File: config.mk
export PLATFORM = asap7
export DESIGN_NAME = axis_gate_mc
export DESIGN_NICKNAME = d
export VERILOG_FILES = /design/src/rtl/axis_gate_pkg.sv /design/src/rtl/axis_gate_lane.sv /design/src/rtl/axis_gate_mc.sv
export SDC_FILE = /design/constraint.sdc
export NUM_CORES = 1
export LEC_CHECK = 0
export ABC_AREA = 1
export BUFFER_PORTS_ARGS = -buffer_cell BUFx2_ASAP7_75t_R
export CAP_MARGIN = 20
export CORE_ASPECT_RATIO = 1.2
export CORE_MARGIN = 1
export CORE_UTILIZATION = 54
export CORNER = BC
export DETAILED_ROUTE_END_ITERATION = 16
export GPL_ROUTABILITY_DRIVEN = 0
export PLACE_DENSITY = 0.88
export SKIP_CTS_REPAIR_TIMING = 1
export SLEW_MARGIN = 0
export SYNTH_ARGS = -nofsm -noshare
export SYNTH_HDL_FRONTEND = slang
export SYNTH_HIERARCHICAL = 1
export SYNTH_MINIMUM_KEEP_SIZE = 0
export SYNTH_SLANG_ARGS = --single-unit
File: constraint.sdc
# times in ps, capacitances in fF
create_clock -name clk -period 280 [get_ports clk]
set_clock_uncertainty 15 [all_clocks]
set_input_delay 42 -clock clk [delete_from_list [all_inputs] [get_ports clk]]
set_output_delay 42 -clock clk [all_outputs]
set_load 0.5 [all_outputs]
File: src/rtl/axis_gate_pkg.sv
// Shared types and width helpers for the packet-aware multi-lane AXI-Stream gate.
package axis_gate_pkg;

  typedef enum logic [1:0] {
    PASS     = 2'd0,
    WAIT_EOP = 2'd1,
    SHUT     = 2'd2,
    RESYNC   = 2'd3
  } lane_state_t;

  // Bytes per beat for a tdata width that is a multiple of 8.
  function automatic int unsigned keep_width(input int unsigned data_w);
    return data_w / 8;
  endfunction

  // Bits needed to count 0 .. cycles-1; never narrower than one bit.
  function automatic int unsigned timer_width(input int unsigned cycles);
    return (cycles > 2) ? $clog2(cycles) : 1;
  endfunction

endpackage

File: src/rtl/axis_gate_lane.sv
// One gated AXI-Stream lane: packet tracking, shutdown FSM, timeout timer,
// discard counter and zero-latency output mux.
module axis_gate_lane
  import axis_gate_pkg::*;
#(
  parameter int unsigned C_AXIS_TDATA_WIDTH = 32,
  parameter int unsigned C_AXIS_TUSER_WIDTH = 1,
  parameter int unsigned C_AXIS_HAS_TLAST   = 1,
  parameter int unsigned C_DRAIN_MODE       = 0,
  parameter int unsigned C_TIMEOUT_CYCLES   = 0,
  parameter int unsigned C_CNT_WIDTH        = 32,
  localparam int unsigned KEEP_W            = keep_width(C_AXIS_TDATA_WIDTH)
) (
  input  logic                          clk,
  input  logic                          rst_n,
  input  logic                          shutdown_req,
  output logic                          shutdown_ack,
  output logic                          timeout_flag,
  input  logic                          cnt_clear,
  output logic [C_CNT_WIDTH-1:0]        discard_cnt,
  input  logic [C_AXIS_TDATA_WIDTH-1:0] s_tdata,
  input  logic [KEEP_W-1:0]             s_tkeep,
  input  logic [C_AXIS_TUSER_WIDTH-1:0] s_tuser,
  input  logic                          s_tlast,
  input  logic                          s_tvalid,
  output logic                          s_tready,
  output logic [C_AXIS_TDATA_WIDTH-1:0] m_tdata,
  output logic [KEEP_W-1:0]             m_tkeep,
  output logic [C_AXIS_TUSER_WIDTH-1:0] m_tuser,
  output logic                          m_tlast,
  output logic                          m_tvalid,
  input  logic                          m_tready
);

  localparam int unsigned TMR_W      = timer_width(C_TIMEOUT_CYCLES);
  localparam bit          TIMEOUT_EN = (C_TIMEOUT_CYCLES > 0);
  localparam bit          HAS_TLAST  = (C_AXIS_HAS_TLAST != 0);
  localparam bit          DRAIN      = (C_DRAIN_MODE != 0);
  localparam logic [TMR_W-1:0] TMR_LAST =
    TMR_W'(TIMEOUT_EN ? C_TIMEOUT_CYCLES - 1 : 0);

  lane_state_t            state_q, state_d;
  logic                   in_pkt_q, in_pkt_d;
  logic [TMR_W-1:0]       timer_q, timer_d;
  logic                   flag_q, flag_d;
  logic                   ack_q;
  logic [C_CNT_WIDTH-1:0] cnt_q, cnt_d;
  logic                   gate_open;
  logic                   acc;
  logic                   eop;

  // State and bookkeeping registers.
  always_ff @(posedge clk or negedge rst_n) begin
    if (!rst_n) begin
      state_q  <= PASS;
      in_pkt_q <= 1'b0;
      timer_q  <= '0;
      flag_q   <= 1'b0;
      ack_q    <= 1'b0;
      cnt_q    <= '0;
    end else begin
      state_q  <= state_d;
      in_pkt_q <= in_pkt_d;
      timer_q  <= timer_d;
      flag_q   <= flag_d;
      ack_q    <= (state_q == SHUT);
      cnt_q    <= cnt_d;
    end
  end

  // Output mux, handshake, and next-state logic.
  always_comb begin
    state_d   = state_q;
    gate_open = 1'b0;
    s_tready  = 1'b0;
    m_tdata   = '0;
    m_tkeep   = '0;
    m_tuser   = '0;
    m_tlast   = 1'b0;
    m_tvalid  = 1'b0;
    flag_d    = flag_q;

    case (state_q)
      PASS, WAIT_EOP: begin
        gate_open = 1'b1;
        s_tready  = m_tready;
      end
      SHUT:    s_tready = DRAIN;
      RESYNC:  s_tready = 1'b1;
      default: s_tready = 1'b0;
    endcase

    if (gate_open) begin
      m_tdata  = s_tdata;
      m_tkeep  = s_tkeep;
      m_tuser  = s_tuser;
      m_tlast  = s_tlast;
      m_tvalid = s_tvalid;
    end

    acc      = s_tvalid & s_tready;
    eop      = HAS_TLAST & acc & s_tlast;
    in_pkt_d = HAS_TLAST ? (acc ? ~s_tlast : in_pkt_q) : 1'b0;
    // Timer is zero on every entry to WAIT_EOP because it is held clear elsewhere.
    timer_d  = (state_q == WAIT_EOP) ? timer_q + TMR_W'(1) : '0;

    case (state_q)
      PASS: begin
        if (shutdown_req) state_d = in_pkt_d ? WAIT_EOP : SHUT;
      end
      WAIT_EOP: begin
        if (!shutdown_req) begin
          state_d = PASS;
        end else if (eop) begin
          state_d = SHUT;
        end else if (TIMEOUT_EN && (timer_q == TMR_LAST)) begin
          state_d = SHUT;
          flag_d  = 1'b1;
        end
      end
      SHUT: begin
        if (!shutdown_req) state_d = in_pkt_d ? RESYNC : PASS;
      end
      RESYNC: begin
        if (shutdown_req) state_d = SHUT;
        else if (eop)     state_d = PASS;
      end
      default: state_d = PASS;
    endcase

    if (!shutdown_req) flag_d = 1'b0;

    // Clear wins over a same-cycle discard; the count saturates at all-ones.
    cnt_d = cnt_q;
    if (cnt_clear) begin
      cnt_d = '0;
    end else if (acc && !gate_open && !(&cnt_q)) begin
      cnt_d = cnt_q + C_CNT_WIDTH'(1);
    end
  end

  assign shutdown_ack = ack_q;
  assign timeout_flag = flag_q;
  assign discard_cnt  = cnt_q;

endmodule

File: src/rtl/axis_gate_mc.sv
// Multi-lane packet-aware AXI-Stream gate; slices the flat buses into
// independent axis_gate_lane instances.
module axis_gate_mc
  import axis_gate_pkg::*;
#(
  parameter int unsigned C_NUM_CHANNELS     = 4,
  parameter int unsigned C_AXIS_TDATA_WIDTH = 32,
  parameter int unsigned C_AXIS_TUSER_WIDTH = 1,
  parameter int unsigned C_AXIS_HAS_TLAST   = 1,
  parameter int unsigned C_DRAIN_MODE       = 0,
  parameter int unsigned C_TIMEOUT_CYCLES   = 0,
  parameter int unsigned C_CNT_WIDTH        = 32,
  localparam int unsigned KEEP_W            = keep_width(C_AXIS_TDATA_WIDTH)
) (
  input  logic                                         clk,
  input  logic                                         rst_n,
  input  logic [C_NUM_CHANNELS-1:0]                    shutdown_req,
  output logic [C_NUM_CHANNELS-1:0]                    shutdown_ack,
  output logic [C_NUM_CHANNELS-1:0]                    timeout_flag,
  input  logic                                         cnt_clear,
  output logic [C_NUM_CHANNELS*C_CNT_WIDTH-1:0]        discard_cnt,
  input  logic [C_NUM_CHANNELS*C_AXIS_TDATA_WIDTH-1:0] s_axis_tdata,
  input  logic [C_NUM_CHANNELS*KEEP_W-1:0]             s_axis_tkeep,
  input  logic [C_NUM_CHANNELS*C_AXIS_TUSER_WIDTH-1:0] s_axis_tuser,
  input  logic [C_NUM_CHANNELS-1:0]                    s_axis_tlast,
  input  logic [C_NUM_CHANNELS-1:0]                    s_axis_tvalid,
  output logic [C_NUM_CHANNELS-1:0]                    s_axis_tready,
  output logic [C_NUM_CHANNELS*C_AXIS_TDATA_WIDTH-1:0] m_axis_tdata,
  output logic [C_NUM_CHANNELS*KEEP_W-1:0]             m_axis_tkeep,
  output logic [C_NUM_CHANNELS*C_AXIS_TUSER_WIDTH-1:0] m_axis_tuser,
  output logic [C_NUM_CHANNELS-1:0]                    m_axis_tlast,
  output logic [C_NUM_CHANNELS-1:0]                    m_axis_tvalid,
  input  logic [C_NUM_CHANNELS-1:0]                    m_axis_tready
);

  localparam int unsigned DW = C_AXIS_TDATA_WIDTH;
  localparam int unsigned UW = C_AXIS_TUSER_WIDTH;
  localparam int unsigned CW = C_CNT_WIDTH;

  // Lane i owns slice i of every flat bus.
  for (genvar i = 0; i < C_NUM_CHANNELS; i++) begin : g_lane
    axis_gate_lane #(
      .C_AXIS_TDATA_WIDTH (C_AXIS_TDATA_WIDTH),
      .C_AXIS_TUSER_WIDTH (C_AXIS_TUSER_WIDTH),
      .C_AXIS_HAS_TLAST   (C_AXIS_HAS_TLAST),
      .C_DRAIN_MODE       (C_DRAIN_MODE),
      .C_TIMEOUT_CYCLES   (C_TIMEOUT_CYCLES),
      .C_CNT_WIDTH        (C_CNT_WIDTH)
    ) u_lane (
      .clk          (clk),
      .rst_n        (rst_n),
      .shutdown_req (shutdown_req[i]),
      .shutdown_ack (shutdown_ack[i]),
      .timeout_flag (timeout_flag[i]),
      .cnt_clear    (cnt_clear),
      .discard_cnt  (discard_cnt[i*CW +: CW]),
      .s_tdata      (s_axis_tdata[i*DW +: DW]),
      .s_tkeep      (s_axis_tkeep[i*KEEP_W +: KEEP_W]),
      .s_tuser      (s_axis_tuser[i*UW +: UW]),
      .s_tlast      (s_axis_tlast[i]),
      .s_tvalid     (s_axis_tvalid[i]),
      .s_tready     (s_axis_tready[i]),
      .m_tdata      (m_axis_tdata[i*DW +: DW]),
      .m_tkeep      (m_axis_tkeep[i*KEEP_W +: KEEP_W]),
      .m_tuser      (m_axis_tuser[i*UW +: UW]),
      .m_tlast      (m_axis_tlast[i]),
      .m_tvalid     (m_axis_tvalid[i]),
      .m_tready     (m_axis_tready[i])
    );
  end

endmodule

==> results of run 1 <==
critical path: cells and delay by family (launching register included):
kind | cells | cell delay, ps
buffers and inverters | 2 | 48
flip-flops | 1 | 52
AO/OA/AOI/OAI | 2 | 27
AND/OR/NAND/NOR | 5 | 96
through the flow:
step	util [%]	cells
CTS	68.0	2269
detailed placement	66.5	2237
finish	68.6	2296
global route	68.6	2296
global placement	66.5	2237
floorplan	-	1664
layout make-up:
class                   instances  area [um^2]
fillers                      1700          109
clock buffers                  21         4.18
clock inverters                11        0.933
multi-input cells            1096          119
tie cells                     148         6.47
inverters                     208         9.27
repair buffers                518         38.5
flip-flops and latches        144         54.6
well taps                     150         4.37
synthesized netlist by cell type:
master	instances
OR2x2	4
AO22x1	4
TIELOx1	4
AND3x1	4
OA211x2	4
AOI21x1	28
NAND2x1	232
NOR3x1	20
OA21x2	4
NAND3x1	116
INVx4	4
AO21x1	4
DFFASRHQNx1	144
XNOR2x2	8
NOR2x2	12
INVx1	204
NAND2x2	8
NOR2x1	216
BUFx2	36
BUFx3	20
XOR2x2	64
BUFx6f	4
TIEHIx1	4
BUFx12f	8
AND2x2	164
OAI21x1	204
cell families (layout without fill, tap and decap cells):
logic type      Yosys count  in the layout  share of synthesized area, %
compound gates          248            248                          15.1
xor+xnor                 72             72                          6.06
flops                   144            144                          28.6
other cells               8            148                         0.184
simple gates            776            776                          41.4
buf+inv                 276            758                          8.57
state kept, by name (all words and copies together), names as in the netlist:
signal	count
g_lane.u_lane/state_q	8
g_lane.u_lane/in_pkt_q	4
g_lane.u_lane/discard_cnt	128
g_lane.u_lane/shutdown_ack	4
routing by layer:
layer / up-vias / GRT usage (%)
M6: 0 / 0
M5: 0 / 5.21
M1: 5765 / -
M2: 7946 / 25.0
M4: 321 / 5.89
M7: - / 0
M3: 1020 / 27.5
where the power goes:
group	leakage [nW]	internal [mW]	total [mW]	switching, mW
logic	112	0.724	1.45	0.722
clock network	4.65	0.442	0.782	0.340
registers	14.6	0.539	0.580	0.0412
worst max-delay path by stage:
stage,endpoint,cells after the start
after global routing,g_lane[1].u_lane/discard_cnt[20],8
after detailed placement,g_lane[2].u_lane/discard_cnt[20],8
after floorplan,g_lane[0].u_lane/discard_cnt[12],10
after CTS,m_axis_tdata[9],3
final,g_lane[3].u_lane/discard_cnt[14],9
after global placement,g_lane[2].u_lane/discard_cnt[15],8
==> results_dict.tcl, run 1 <==
set metrics [dict create \
    critPathLaunchType "flop" \
    stdcell_area_um2 238 \
    fin_crit_ps 268 \
    slowest_stage "DFFASRHQNx1" \
    fin_ws_ps 12.3 \
    cts_htree_levels 4 \
    hpwl_um 3800 \
    power.total_mw 2.81 \
    clock_latency_ps 67 \
    fin_crit_sh_pct 95.6 \
    coreArea_um2 347 \
    placed_area_um2 230 \
    r2r_setup_slack_ps 12 \
    cts_tree "built" \
    numClockSinks 144 \
    layout_commonest_cell "BUFx2" \
    nNetsFinal 2300 \
    slowest_delay_ps 52 \
    ys_seq_area_share_pct 28.6 \
    synth_area_um2 191 \
    synth.top_cell.area_share_pct 28.6 \
    relSlewSlack_pct 50.7 \
    cts-root-buf "BUFx4" \
    end_kind "flop" \
    critPathLaunch "g_lane[3].u_lane/discard_cnt[0]" \
    status "finished, final reports clean" \
    fp.dieArea_um2 432 \
    synthTopCellsByArea "DFFASRHQNx1 29%, OAI21x1 12%, NAND2x1 11%" \
    die_y_um 22.6 \
    drv_slew 0 \
    num_vias 15052 \
    tightest_slew_ps 158 \
    path_clk_slew_ps 13 \
    routed_via_density 6.56 \
    drive_above_1_share_pct 38.3 \
    path_cells "NOR2x2 > NAND2x2 > NOR2x2 > NAND2x2 > OAI21x1 > BUFx6f > INVx1 > NAND2x1 > AOI21x1" \
    worst-r2r-cell-count 9 \
    grt-ovfl-total 0 \
    clockBufferDepth 2 \
    hold_viol 0 \
    grt_max_degree 44 \
    p_leak_nw 132 \
    drv_cap 0 \
    wl_m2_um 1460 \
    wl_m4_um 560 \
    ioPinCount 463 \
    routed.top_layer "M5" \
    synth_cell_types 26 \
    wl_per_cell_um 2.04 \
    hold-worst-slack_ps 4.01 \
    setup_viol 0 \
    grt_pass1_vias 14798 \
    m3_wirelength_um 2390 \
    crit_arrival_ps 301 \
    start_util_pct 55.0 \
    rsz0062_at_grt "false" \
    path_class "flop to flop" \
    reg2reg_to "g_lane[3].u_lane/discard_cnt[14]" \
    power_density_nw_per_um2 11800 \
    ys.warnings.count 36 \
    mostFrequentLayoutCells "480 x BUFx2, 232 x NAND2x1, 216 x NOR2x1" \
    rows 75 \
    pre_cts_slack_ps 13.7 \
    fmax_mhz 3740 \
    area_delta_synth_final_pct 24.7 \
    firstDrtPassIters 5 \
    first_iter_violations 300 \
    grt_pass1_wl_um 7280 \
    drtAntennaViolNets 0 \
    ys_ff_latch 144 \
    grtUsageTotal_pct 13.0 \
    hold_path.class "input port to asynchronous set/reset pin" \
    crit_fanout 19 \
    yosysTopAreaCell "DFFASRHQNx1" \
    worst_ep_required_time_ps 313 \
    drc 0 \
    antennaDiodeCount 0 \
    tns_ps 0 \
    irDropWorstVdd_v 0.00538 \
    numCtsBuffers 17 \
    routed_wl_um 4680 \
    die_x_um 19.1 \
    syn-mean-instance-area_um2 0.125 \
    io_buffer_count 458 \
    r2r_start "g_lane[3].u_lane/discard_cnt[0]" \
    syn_inst 1524 \
]
Power figures use the tool's default switching activity.
==> inputs of run 2 (changes only) <==
- PLACE_DENSITY: 0.88 -> 0.84
- TNS_END_PERCENT: not set -> 1
==> run 2 against run 1 <==
- sequential share of layout area about the same
- clock-buffer cell count up 7
- first-iteration DRC count down 8.0%
- power up 0.41%
- combinational power about the same
- global-route usage up 0.11 points
- utilization about the same
- critical path depth unchanged
- via count up 0.16%
- cell count down 0.30%
- cell area about the same
- critical path type unchanged
- setup slack worse by 2.7 ps
==> results_dict.tcl, run 2 (synthesis results as in run 1) <==
set metrics [dict create \
    die_y_um 22.6 \
    fin_ws_ps 9.68 \
    path_class "flop to flop" \
    hpwl_um 3850 \
    worst-r2r-cell-count 9 \
    grt-ovfl-total 0 \
    area_delta_synth_final_pct 24.7 \
    wl_m2_um 1450 \
    grt_pass1_vias 14718 \
    power_density_nw_per_um2 11900 \
    tightest_slew_ps 138 \
    critPathLaunch "g_lane[1].u_lane/discard_cnt[0]" \
    fillCellCount 1805 \
    numClockSinks 144 \
    routed_wl_um 4710 \
    end_kind "flop" \
    r2r_start "g_lane[1].u_lane/discard_cnt[0]" \
    grt_pass1_wl_um 7330 \
    firstDrtPassIters 4 \
    drive_above_1_share_pct 38.1 \
    wl_per_cell_um 2.06 \
    pre_cts_slack_ps 20.4 \
    fin_crit_ps 270 \
    setup_viol 0 \
    clock_latency_ps 65 \
    rsz0062_at_grt "false" \
    cts_htree_levels 4 \
    fp.dieArea_um2 432 \
    relSlewSlack_pct 56.9 \
    clockBufferDepth 2 \
    mostFrequentLayoutCells "478 x BUFx2, 232 x NAND2x1, 216 x NOR2x1" \
    grtUsageTotal_pct 13.1 \
    nNetsFinal 2295 \
    r2r_setup_slack_ps 10 \
    grt_max_degree 44 \
    tns_ps 0 \
    irDropWorstVdd_v 0.00427 \
    rows 75 \
    die_x_um 19.1 \
    slowest_stage "DFFASRHQNx1" \
    cts-root-buf "BUFx4" \
    crit_arrival_ps 311 \
    path_clk_slew_ps 12 \
    reg2reg_to "g_lane[1].u_lane/discard_cnt[23]" \
    antennaDiodeCount 0 \
    m3_wirelength_um 2430 \
    drv_slew 0 \
    drv_cap 0 \
    routed_via_density 6.59 \
    hold_viol 0 \
    path_cells "NOR2x2 > NAND2x2 > NOR2x2 > NAND2x2 > OAI21x1 > BUFx6f > BUFx6f > NAND3x1 > OAI21x1" \
    largest_register_ff_count 128 \
    hold_path.class "input port to flop" \
    first_iter_violations 276 \
    fmax_mhz 3700 \
    coreArea_um2 347 \
    multi_input_area_um2 119 \
    worst_ep_required_time_ps 321 \
    drtAntennaViolNets 0 \
    critPathLaunchType "flop" \
    fin_crit_sh_pct 96.5 \
    cts_tree "built" \
    num_vias 15076 \
    status "finished, final reports clean" \
    crit_fanout 20 \
    layout_commonest_cell "BUFx2" \
    seqCellArea_um2 54.6 \
    numCtsBuffers 17 \
    drc 0 \
    io_buffer_count 458 \
    p_leak_nw 132 \
    hold-worst-slack_ps 2.29 \
    final_util_pct 68.6 \
    cp-endpoint "g_lane[1].u_lane/discard_cnt[23]" \
    start_util_pct 55.0 \
    wl_m4_um 583 \
    ioPinCount 463 \
    slowest_delay_ps 52 \
]
==> run 2: worst min-delay path by stage <==
stage	from	end	cells after the start
2_1_floorplan	rst_n	g_lane[0].u_lane/discard_cnt[0]	0
3_3_place_gp	g_lane[1].u_lane/discard_cnt[9]	g_lane[1].u_lane/discard_cnt[9]	1
3_5_place_dp	g_lane[1].u_lane/discard_cnt[9]	g_lane[1].u_lane/discard_cnt[9]	1
4_1_cts	rst_n	g_lane[0].u_lane/discard_cnt[20]	1
5_1_grt	s_axis_tvalid[1]	g_lane[1].u_lane/in_pkt_q	5
6_report	s_axis_tvalid[1]	g_lane[1].u_lane/in_pkt_q	5
==> run 2: per-stage QoR <==
stage | area [um^2] | std cells | power [mW]
final | 238 | 2289 | 2.82
after global routing | 238 | 2289 | 2.92
after CTS | 236 | 2271 | 2.82
after detailed placement | 231 | 2241 | 2.00
after global placement | 231 | 2241 | 1.99
after floorplan | 197 | 1664 | 1.62
==> run 2: power by group <==
part | switching [mW] | internal, mW | total, mW
Clock | 0.305 | 0.514 | 0.819
Combinational | 0.714 | 0.706 | 1.42
Sequential | 0.0426 | 0.539 | 0.582
Total | 1.06 | 1.76 | 2.82
==> run 2: final cells by class <==
| class | instances | area share, % |
|---|---|---|
| Tap cell | 150 | 1.84 |
| Clock inverter | 2 | 0.0675 |
| Multi-Input combinational cell | 1096 | 50.2 |
| Clock buffer | 28 | 2.20 |
| Sequential cell | 144 | 23.0 |
| Timing Repair Buffer | 513 | 16.1 |
| Inverter | 208 | 3.90 |
| Tie cell | 148 | 2.72 |
==> run 2: critical path: cells and delay by family, from the launching register on <==
kind	cells	cell delay [ps]
AO/OA/AOI/OAI	2	31
buffers and inverters	2	46
flip-flops	1	52
AND/OR/NAND/NOR	5	105
==> run 2: per-layer routing <==
metal / up-vias / track usage, % / part of all wire [%]
M1: 5753 / - / -
M3: 1069 / 28.5 / 52
M6: 0 / 0 / 0
M4: 311 / 6.11 / 12
M2: 7941 / 25.3 / 31
M7: - / 0 / 0
M5: 2 / 4.08 / 5.2
==> inputs of run 3 (changes only) <==
- clock period: 280 -> 300 ps (I/O delays scaled with it)
==> run 3 against run 2 <==
- utilization fell by 0.42 points
- setup slack improved by 16 ps
- clock power fell by 14%
- largest cell class unchanged
- die area did not move
- non-clock buffer count fell by 9
- largest power group unchanged
- critical path depth fell by 6
- via count fell by 1.3%
- global-route usage fell by 0.17 points
==> results_dict.tcl, run 3 (synthesis results as in run 1) <==
set metrics [dict create \
    rsz0062_at_grt "false" \
    grtUsageTotal_pct 12.9 \
    tightest_slew_ps 113 \
    critPathLaunchType "flop" \
    routed_wl_um 4660 \
    die_x_um 19.1 \
    layout_commonest_cell "BUFx2" \
    fin_crit_sh_pct 91.4 \
    status "finished, final reports clean" \
    coreArea_um2 347 \
    crit_fanout 39 \
    num_vias 14883 \
    numCtsBuffers 17 \
    clock_latency_ps 65 \
    irDropWorstVdd_v 0.00407 \
    grt_pass1_wl_um 7250 \
    antennaDiodeCount 0 \
    routed_via_density 6.52 \
    largest_register_ff_count 128 \
    power.total_mw 2.58 \
    clockBufferDepth 2 \
    ioPinCount 463 \
    rows 75 \
    numClockSinks 144 \
    p_leak_nw 129 \
    die_y_um 22.6 \
    drtAntennaViolNets 0 \
    drv_slew 0 \
    dp.cells 2230 \
    hold_path.class "input port to flop" \
    wl_m4_um 603 \
    final_util_pct 68.2 \
    wl_per_cell_um 2.04 \
    hold-worst-slack_ps 3.00 \
    mostFrequentLayoutCells "479 x BUFx2, 232 x NAND2x1, 216 x NOR2x1" \
    firstDrtPassIters 4 \
    hold_viol 0 \
    path_clk_slew_ps 15 \
    grt_max_degree 51 \
    power_density_nw_per_um2 10900 \
    fp.dieArea_um2 432 \
    path_class "flop to output port" \
    end_kind "output port" \
    cts_tree "built" \
    io_buffer_count 458 \
    start_util_pct 55.0 \
    nNetsFinal 2286 \
    tns_ps 0 \
    wl_m2_um 1450 \
    grt_pass1_vias 14608 \
    m3_wirelength_um 2370 \
    cts_htree_levels 4 \
    area_delta_synth_final_pct 24.0 \
    drive_above_1_share_pct 37.9 \
    drc 0 \
    drv_cap 0 \
    fin_crit_ps 274 \
    fin_cells 2282 \
    first_iter_violations 222 \
    worst_ep_required_time_ps 240 \
    setup_viol 0 \
    relSlewSlack_pct 64.6 \
    hpwl_um 3820 \
    crit_arrival_ps 214 \
    grt-ovfl-total 0 \
    fmax_mhz 3650 \
    cts-root-buf "BUFx4" \
]
[run 3: final timing paths]
kind	startpoint	cells after the start	slack, ps	end
worst max-delay path	g_lane[2].u_lane/state_q[1]	3	26	m_axis_tdata[92]
worst min-delay path	s_axis_tvalid[0]	5	3	g_lane[0].u_lane/in_pkt_q
worst max register to register	g_lane[0].u_lane/discard_cnt[0]	8	29	g_lane[0].u_lane/discard_cnt[30]
worst min register to register	g_lane[1].u_lane/discard_cnt[9]	1	35	g_lane[1].u_lane/discard_cnt[9]
max in group asynchronous	rst_n	5	189	g_lane[1].u_lane/discard_cnt[1]
min in group asynchronous	rst_n	4	9	g_lane[0].u_lane/state_q[0]
[run 3: per-layer routing]
metal	track usage, %	vias to the layer above	part of all wire (%)
M6	0	0	0
M5	3.98	0	5.2
M1	-	5737	-
M7	0	-	0
M3	27.8	1018	51
M4	6.02	301	13
M2	25.3	7827	31
[run 3: per-stage QoR]
step                worst slack [ps]  area (um^2)
CTS                             26.3          235
global route                    17.1          236
detailed placement              40.9          230
global placement                43.8          230
floorplan                       62.5          197
finish                          25.7          236
[run 3: worst max-delay path: stages, from the launching register on]
cell	delay, ps
DFFASRHQNx1	62
BUFx3	41
AND2x2	26
BUFx2	13
[run 3: power breakdown]
part	leakage, nW	switching [mW]	internal, mW
Combinational	110	0.668	0.664
Sequential	14.6	0.0393	0.503
Clock	4.38	0.306	0.398
[run 3: cell type report]
| type | instances | area [um^2] |
|---|---|---|
| clock inverter | 9 | 0.685 |
| clock buffer | 23 | 4.21 |
| tap | 150 | 4.37 |
| multi-input combinational | 1096 | 119 |
| sequential | 144 | 54.6 |
| timing repair buffer | 504 | 37.3 |
| inverter | 208 | 9.27 |
| fill | 1833 | 110 |
| tie | 148 | 6.47 |
